--- config.mk ---
export PLATFORM = ihp-sg13g2
export DESIGN_NAME = redmule_z_priority_arbiter
export DESIGN_NICKNAME = d
export VERILOG_FILES = /design/src/rtl/redmule_z_priority_arbiter.sv
export SDC_FILE = /design/constraint.sdc
export NUM_CORES = 1
export LEC_CHECK = 0
export CAP_MARGIN = 20
export CORE_AREA = 20 20 83 86
export DETAILED_ROUTE_END_ITERATION = 10
export DIE_AREA = 0 0 103 106
export DONT_BUFFER_PORTS = 1
export SETUP_SLACK_MARGIN = 0.5
export SYNTH_ARGS = -nofsm -noshare
export SYNTH_HDL_FRONTEND = slang
export SYNTH_SLANG_ARGS = --single-unit
--- constraint.sdc ---
create_clock -name clk_i -period 1.3 [get_ports clk_i]
set_input_delay 0 -clock clk_i [delete_from_list [all_inputs] [get_ports clk_i]]
set_output_delay 0 -clock clk_i [all_outputs]
set_load 0.1 [all_outputs]
--- src/rtl/redmule_z_priority_arbiter.sv ---
// Z-writeback vs X-prefetch arbiter for the shared memory port.
// Z takes the port on a high fill watermark and releases it at the low
// watermark (hysteresis). It also releases after a bounded handshake burst
// while X waits, or when X is starving. A flush drains Z completely.
// Optional feature macro: REDMULE_ZPRIO_STARVE_EN adds a Z starvation timeout.
module redmule_z_priority_arbiter #(
  parameter int unsigned ZD       = 16,
  parameter int unsigned HIGH_WM  = 12,
  parameter int unsigned LOW_WM   = 4,
  parameter int unsigned Z_BURST  = 8,
  parameter int unsigned MAX_WAIT = 64,
  localparam int unsigned ZFW     = $clog2(ZD + 1)
) (
  input  logic           clk_i,
  input  logic           rst_i,
  input  logic           clear_i,
  input  logic           enable_i,
  input  logic           flush_i,
  input  logic [ZFW-1:0] z_fill_i,
  input  logic           z_pending_i,
  input  logic           z_hs_i,
  input  logic           x_pending_i,
  input  logic           x_buf_empty_i,
  output logic           z_priority_o,
  output logic           drain_done_o,
  output logic [1:0]     state_o
);

  localparam int unsigned BW = $clog2(Z_BURST) + 1;
  localparam logic [ZFW-1:0] HighWm   = ZFW'(HIGH_WM);
  localparam logic [ZFW-1:0] LowWm    = ZFW'(LOW_WM);
  localparam logic [BW-1:0]  BurstMax = BW'(Z_BURST - 1);

  typedef enum logic [1:0] {
    StXPrio  = 2'd0,
    StZPrio  = 2'd1,
    StZDrain = 2'd2
  } state_e;

  state_e         state_q, state_d;
  logic [BW-1:0]  burst_q, burst_d;
  logic           drain_done_q, drain_done_d;
  logic           starve_hit;

`ifdef REDMULE_ZPRIO_STARVE_EN
  localparam int unsigned SW = $clog2(MAX_WAIT) + 1;
  localparam logic [SW-1:0] StarveMax = SW'(MAX_WAIT - 1);

  logic [SW-1:0] starve_q, starve_d;

  assign starve_hit = (starve_q == StarveMax) && z_pending_i;

  // Starvation counter: counts consecutive stalled Z cycles while X owns the port.
  always_comb begin
    starve_d = starve_q;
    if (enable_i) begin
      if (state_q != StXPrio || state_d != StXPrio || z_hs_i || !z_pending_i) begin
        starve_d = '0;
      end else if (starve_q != StarveMax) begin
        starve_d = starve_q + SW'(1);
      end
    end
  end

  // Starvation counter register.
  always_ff @(posedge clk_i) begin
    if (rst_i || clear_i) begin
      starve_q <= '0;
    end else begin
      starve_q <= starve_d;
    end
  end
`else
  logic unused_max_wait;
  assign unused_max_wait = ^MAX_WAIT;
  assign starve_hit      = 1'b0;
`endif

  // Next-state, burst counter and drain-done pulse; everything holds when disabled.
  always_comb begin
    state_d      = state_q;
    burst_d      = burst_q;
    drain_done_d = 1'b0;
    if (enable_i) begin
      unique case (state_q)
        StXPrio: begin
          if (flush_i) begin
            state_d = StZDrain;
          end else if (z_fill_i >= HighWm) begin
            state_d = StZPrio;
          end else if (starve_hit) begin
            state_d = StZPrio;
          end
        end
        StZPrio: begin
          if (flush_i) begin
            state_d = StZDrain;
          end else if (z_fill_i <= LowWm) begin
            state_d = StXPrio;
          end else if (burst_q == BurstMax && z_hs_i && x_pending_i) begin
            state_d = StXPrio;
          end else if (x_buf_empty_i && x_pending_i && z_fill_i < HighWm) begin
            state_d = StXPrio;
          end
        end
        StZDrain: begin
          if (z_fill_i == '0 && !z_pending_i) begin
            state_d      = StXPrio;
            drain_done_d = 1'b1;
          end
        end
        default: state_d = StXPrio;
      endcase

      // Each Z tenure starts with a fresh burst budget.
      if (state_q != StZPrio && state_d == StZPrio) begin
        burst_d = '0;
      end else if (state_q == StZPrio && z_hs_i && burst_q != BurstMax) begin
        burst_d = burst_q + BW'(1);
      end
    end
  end

  // State and output registers; soft clear behaves exactly like reset.
  always_ff @(posedge clk_i) begin
    if (rst_i || clear_i) begin
      state_q      <= StXPrio;
      burst_q      <= '0;
      drain_done_q <= 1'b0;
    end else begin
      state_q      <= state_d;
      burst_q      <= burst_d;
      drain_done_q <= drain_done_d;
    end
  end

  assign z_priority_o = (state_q != StXPrio);
  assign drain_done_o = drain_done_q;
  assign state_o      = state_q;

  // Fill level above buffer depth is illegal.
  a_fill_legal: assert property (@(posedge clk_i) disable iff (rst_i)
    int'(z_fill_i) <= int'(ZD));

endmodule

==> metrics, run 1 <==
Clock transition at path regs 0.04 ns; share of cells above drive strength 1 19.4%; post-synthesis cell type count 18; Routed WL 1700 um; peak supply drop 0.00158 V; Static Leak 178 nW; #FFs+latches synth 7; IO Port Bufs 0; Core Rows 16; full die area 10,900 um^2; critical path peak fanout 5; Via density 5.51; actual slew at the worst max-slew pin 0.440 ns; Slew Limit Headroom 82.5%; max-fanout violation count 0; initial antenna violation count 0; Initial Util 19.5%; CP startpoint kind register; Pre-antenna DRT Iters 4; pin count of the biggest net entering global routing 6; CP endpoint kind register; Fillers 267; vias 397; vias in the first global route 399; root buffer cell buf_2; clk sink count 7; Max Freq 1150 MHz; I/O pins 18; Congestion Overflow GR 0; CTS Buf Count 3; Post-Layout Cell Count 72; DP HPWL 1360 um; total of max-cap violations 0; Longest Clk Path Bufs 2; Final Max Tran Viols 0; Cells after Synth 51; Core Box Area 3770 um^2; wire per inst 23.6 um; Fin. Hold Viols 0; DRT iter0 DRCs 32; Die Wd 103 um; Req. time, crit path 1.33 ns; Max H-tree Level 1; clock latency on the worst-skew pair 0.15 ns; worst hold path cell count 2; TritonCTS clock tree built; Die Ht 106 um; total power 0.437 mW; fin util 25.2%; placed instance count 59; Syn. warnings 1; first-pass GRT wire length 2530 um; fin crit share 66.8%; RSZ-0062 raised after global routing true; Antenna Cells 0; pwr/cell area 459 nW/um^2; final setup TNS 0 ns; Final GP Congestion 0.487; nets 87; Avg Cell Area, Syn 14.4 um^2; drt drc 0; GRT Util Overall 2.27%; commonest non-fill, non-tap cells in the layout a21oi_1 (7), tiehi (7), nand2_1 (5), o21ai_1 (5), buf_2 (5); DRT antenna net count 0; Post-Syn Area 737 um^2; final setup vio count 0; Min Hold Slack 0.00248 ns; worst min-delay path category input pin to register; Critical Setup Path Class register to register; Area Overhead vs Synth 29.3%; worst clock skew 0.00183 ns; Well Taps 0; Crit path arrival time 0.90 ns; register area share after synthesis 46.6%; outcome complete, no violations; Tmin final 0.869 ns; Register-to-Register Path Depth 6
-- worst max-delay path, cell delays in order, from the launching register on --
cell and delay [ns]:
dfrbpq_2 0.21, inv_4 0.03, nand4_1 0.09, buf_4 0.11, or2_1 0.13, o21ai_1 0.10, a21oi_1 0.07
-- final timing paths --
kind	from	endpoint	slack, ns
worst max-delay path	state_o[1]	burst_q[1]	0.43
worst min-delay path	clear_i	burst_q[0]	0.002
worst max register to register	state_o[1]	burst_q[1]	0.43
worst min register to register	burst_q[3]	burst_q[3]	0.30
-- what timing repair did --
item | 4_1_cts | 5_1_grt
hold buffers | 4 | 0
gates resized for setup | 1 | 3
hold endpoints to repair | 3 | 0
setup endpoints to repair | 6 | 7
setup buffers | 4 | 1
pin swaps | 2 | 4
-- area by class of cell --
cell class              count  area (um^2)  share of cell area, %
clock buffers               3         27.2                   2.86
flip-flops and latches      7          348                   36.6
clock inverters             1         5.44                  0.571
tie cells                   7         50.8                   5.33
inverters                   3         21.8                   2.29
repair buffers             11          127                   13.3
multi-input cells          40          372                   39.0
-- synth_stat cells --
library cell  number  area [um^2]
inv_4              1         10.9
nor2b_1            1         9.07
dfrbpq_1           7          343
nand4_1            1         10.9
nor4_1             3         32.7
or3_2              2         29.0
or2_1              2         18.1
a21oi_1            7         63.5
and2_1             1         9.07
tiehi              1         7.26
nand3_1            4         36.3
nor2_1             4         29.0
nor3_1             2         18.1
a22oi_1            1         10.8
inv_1              2         10.9
nand2_1            6         43.5
nand2b_1           1         9.07
o21ai_1            5         45.4
-- per-layer routing --
layer | global-route usage, % | vias to the layer above | routed length (um)
Metal5 | 0 | - | 0
Metal4 | 0 | 0 | 12
Metal3 | 3.69 | 6 | 694
Metal2 | 5.70 | 169 | 992
Metal1 | - | 222 | -
-- sequential cells by signal (all words and copies together) (netlist names) --
| register | count |
|---|---|
| burst_q | 4 |
| drain_done_o | 1 |
| state_o | 2 |
-- logic make-up (layout without fill, tap and decap cells) --
kind of cell | Yosys count | after routing | synth area share [%]
other | 1 | 7 | 0.985
AO/OA/AOI/OAI | 13 | 13 | 16.3
AND/OR/NAND/NOR | 27 | 27 | 33.3
buffers and inverters | 3 | 18 | 2.96
flip-flops | 7 | 7 | 46.6
-- metrics by stage --
step           worst slack [ns]  instance area [um^2]
2_1_floorplan             0.300                   787
4_1_cts                   0.456                   938
5_1_grt                   0.383                   953
6_report                  0.431                   953
3_5_place_dp              0.403                   802
3_3_place_gp              0.416                   802
-- power breakdown --
part	internal (mW)	switching, mW
Clock	0.0478	0.0475
Combinational	0.0158	0.0296
Sequential	0.294	0.00177
Total	0.358	0.0789
Power figures use the tool's default switching activity.
==> run 2: changes to the inputs <==
clock period = 0.8 ns   (was 1.3 ns; I/O delays follow)
==> metrics, run 2 (synthesized netlist as in run 1, its figures left out) <==
outcome finished, violations left; violated checks hold timing, setup timing; Core Box Area 3770 um^2; pwr/cell area 588 nW/um^2; RSZ-0062 raised after global routing true; peak supply drop 0.00462 V; Fin. Hold Viols 2; Metal4 Use GR 0%; DRT antenna net count 0; Metal3 GRT Util 3.59%; worst min-delay path category input pin to register; actual slew at the worst max-slew pin 0.213 ns; I/O pins 18; Req. time, crit path 0.84 ns; worst clock skew 0.00558 ns; IO Port Bufs 0; Internal Power 0.623 mW; DP HPWL 1460 um; Via density 5.61; Final Max Tran Viols 0; Max stage delay on crit path 0.21 ns; GRT Util Overall 2.69%; share of cells above drive strength 1 38.8%; Final GP Congestion 0.492; nets 100; Largest Register burst_q; Critical Setup Path Class register to register; worst setup margin -0.0923 ns; Initial Util 19.5%; Max Freq 1120 MHz; critical path peak fanout 3; Pre-antenna DRT Iters 4; vias 477; total of max-cap violations 0; drt drc 0; Static Leak 165 nW; initial antenna violation count 0; fin util 34.9%; Max H-tree Level 1; wire per inst 26.5 um; Fillers 241; Switching Fraction 19.6%; max FFs per register 4; global route hottest layer Metal2; CP max stage cell dfrbpq_2; CP startpoint kind register; Comb power frac 17.2%; Flop pwr share 62.0%; pre-CTS WS -0.0615 ns; first-pass GRT wire length 2990 um; DRT iter0 DRCs 35; Slew Limit Headroom 91.5%; final setup vio count 5; commonest non-fill, non-tap cell in the layout buf_1; CP Cell Sequence buf_2 > buf_8 > nor4_2 > nand2_2 > nand3_1 > a21oi_1; CP endpoint kind register; Routed WL 2250 um; sw power 0.152 mW; commonest non-fill, non-tap cells in the layout buf_1 (12), tiehi (7), o21ai_1 (5), buf_2 (5), buf_8 (5); Area Overhead vs Synth 78.8%; Die Ht 106 um; TritonCTS clock tree built; fin crit share 112%; Longest Clk Path Bufs 2; clock latency on the worst-skew pair 0.15 ns; Core Rows 16; Die Wd 103 um; Clock transition at path regs 0.05 ns; clock group share of total power 20.7%; Antenna Cells 0; full die area 10,900 um^2; root buffer cell buf_2; pin count of the biggest net entering global routing 7; Tmin final 0.892 ns; Well Taps 0; Congestion Overflow GR 0; total power 0.775 mW; Metal2 Use GR 7.82%; Min Hold Slack -0.0461 ns; CTS Buf Count 3; vias in the first global route 453; max-fanout violation count 0; clk sink count 7; Crit path arrival time 0.93 ns
[run 2: cell count changes in the layout (fill, tap and decap cells not counted), moves of 4 or more]
cell           before  now
buf_8               0    5
buf_1               4   12
buf_16              0    4
dlygate4sd3_1       4    0
[run 2: metrics by stage]
stage	std cells	area (um^2)	setup TNS, ns
6_report	85	1320	-0.426
5_1_grt	85	1320	-0.627
4_1_cts	80	1140	-0.311
3_5_place_dp	69	904	-0.121
3_3_place_gp	69	904	-0.0291
2_1_floorplan	57	793	-0.613
[run 2: final timing paths]
path / startpoint / end / slack (ns) / depth (start not counted)
max: state_o[1] / burst_q[0] / -0.09 / 6
min: enable_i / drain_done_o / -0.05 / 2
max reg2reg: state_o[1] / burst_q[0] / -0.09 / 6
min reg2reg: burst_q[3] / burst_q[3] / 0.28 / 2
[run 2: power by group through the flow]
stage	clock network (mW)	registers, mW	logic (mW)
after detailed placement	0	0.487	0.0672
after global placement	0	0.487	0.0664
after floorplan	0	0.500	0.0363
after CTS	0.164	0.480	0.0997
final	0.161	0.481	0.134
after global routing	0.175	0.480	0.139
[run 2: repair_timing]
item | 4_1_cts | 5_1_grt
resized for setup | 16 | 16
endpoints found under the hold margin | 6 | 4
setup buffers | 7 | 5
pin swaps | 5 | 8
endpoints found under the setup margin | 11 | 11
[run 2: layer usage]
layer,share of wire [%],wire [um]
Metal2,65,1470
Metal3,32,729
Metal4,2.1,47
Metal5,0,0
[run 2: worst max-delay path, delay by kind of cell (launching register included)]
family,cells,cell delay (ns)
buffers and inverters,2,0.17
AOI/OAI and AO/OA,1,0.06
and+or+nand+nor,3,0.34
DFF,1,0.21
[run 2: cell type report]
class                      instances  area, um^2  share of cell area (%)
multi-input combinational         40         432                    32.8
timing repair buffer              24         419                    31.8
sequential                         7         348                    26.4
tie                                7        50.8                    3.86
inverter                           3        34.5                    2.62
clock buffer                       3        27.2                    2.07
clock inverter                     1        5.44                   0.413
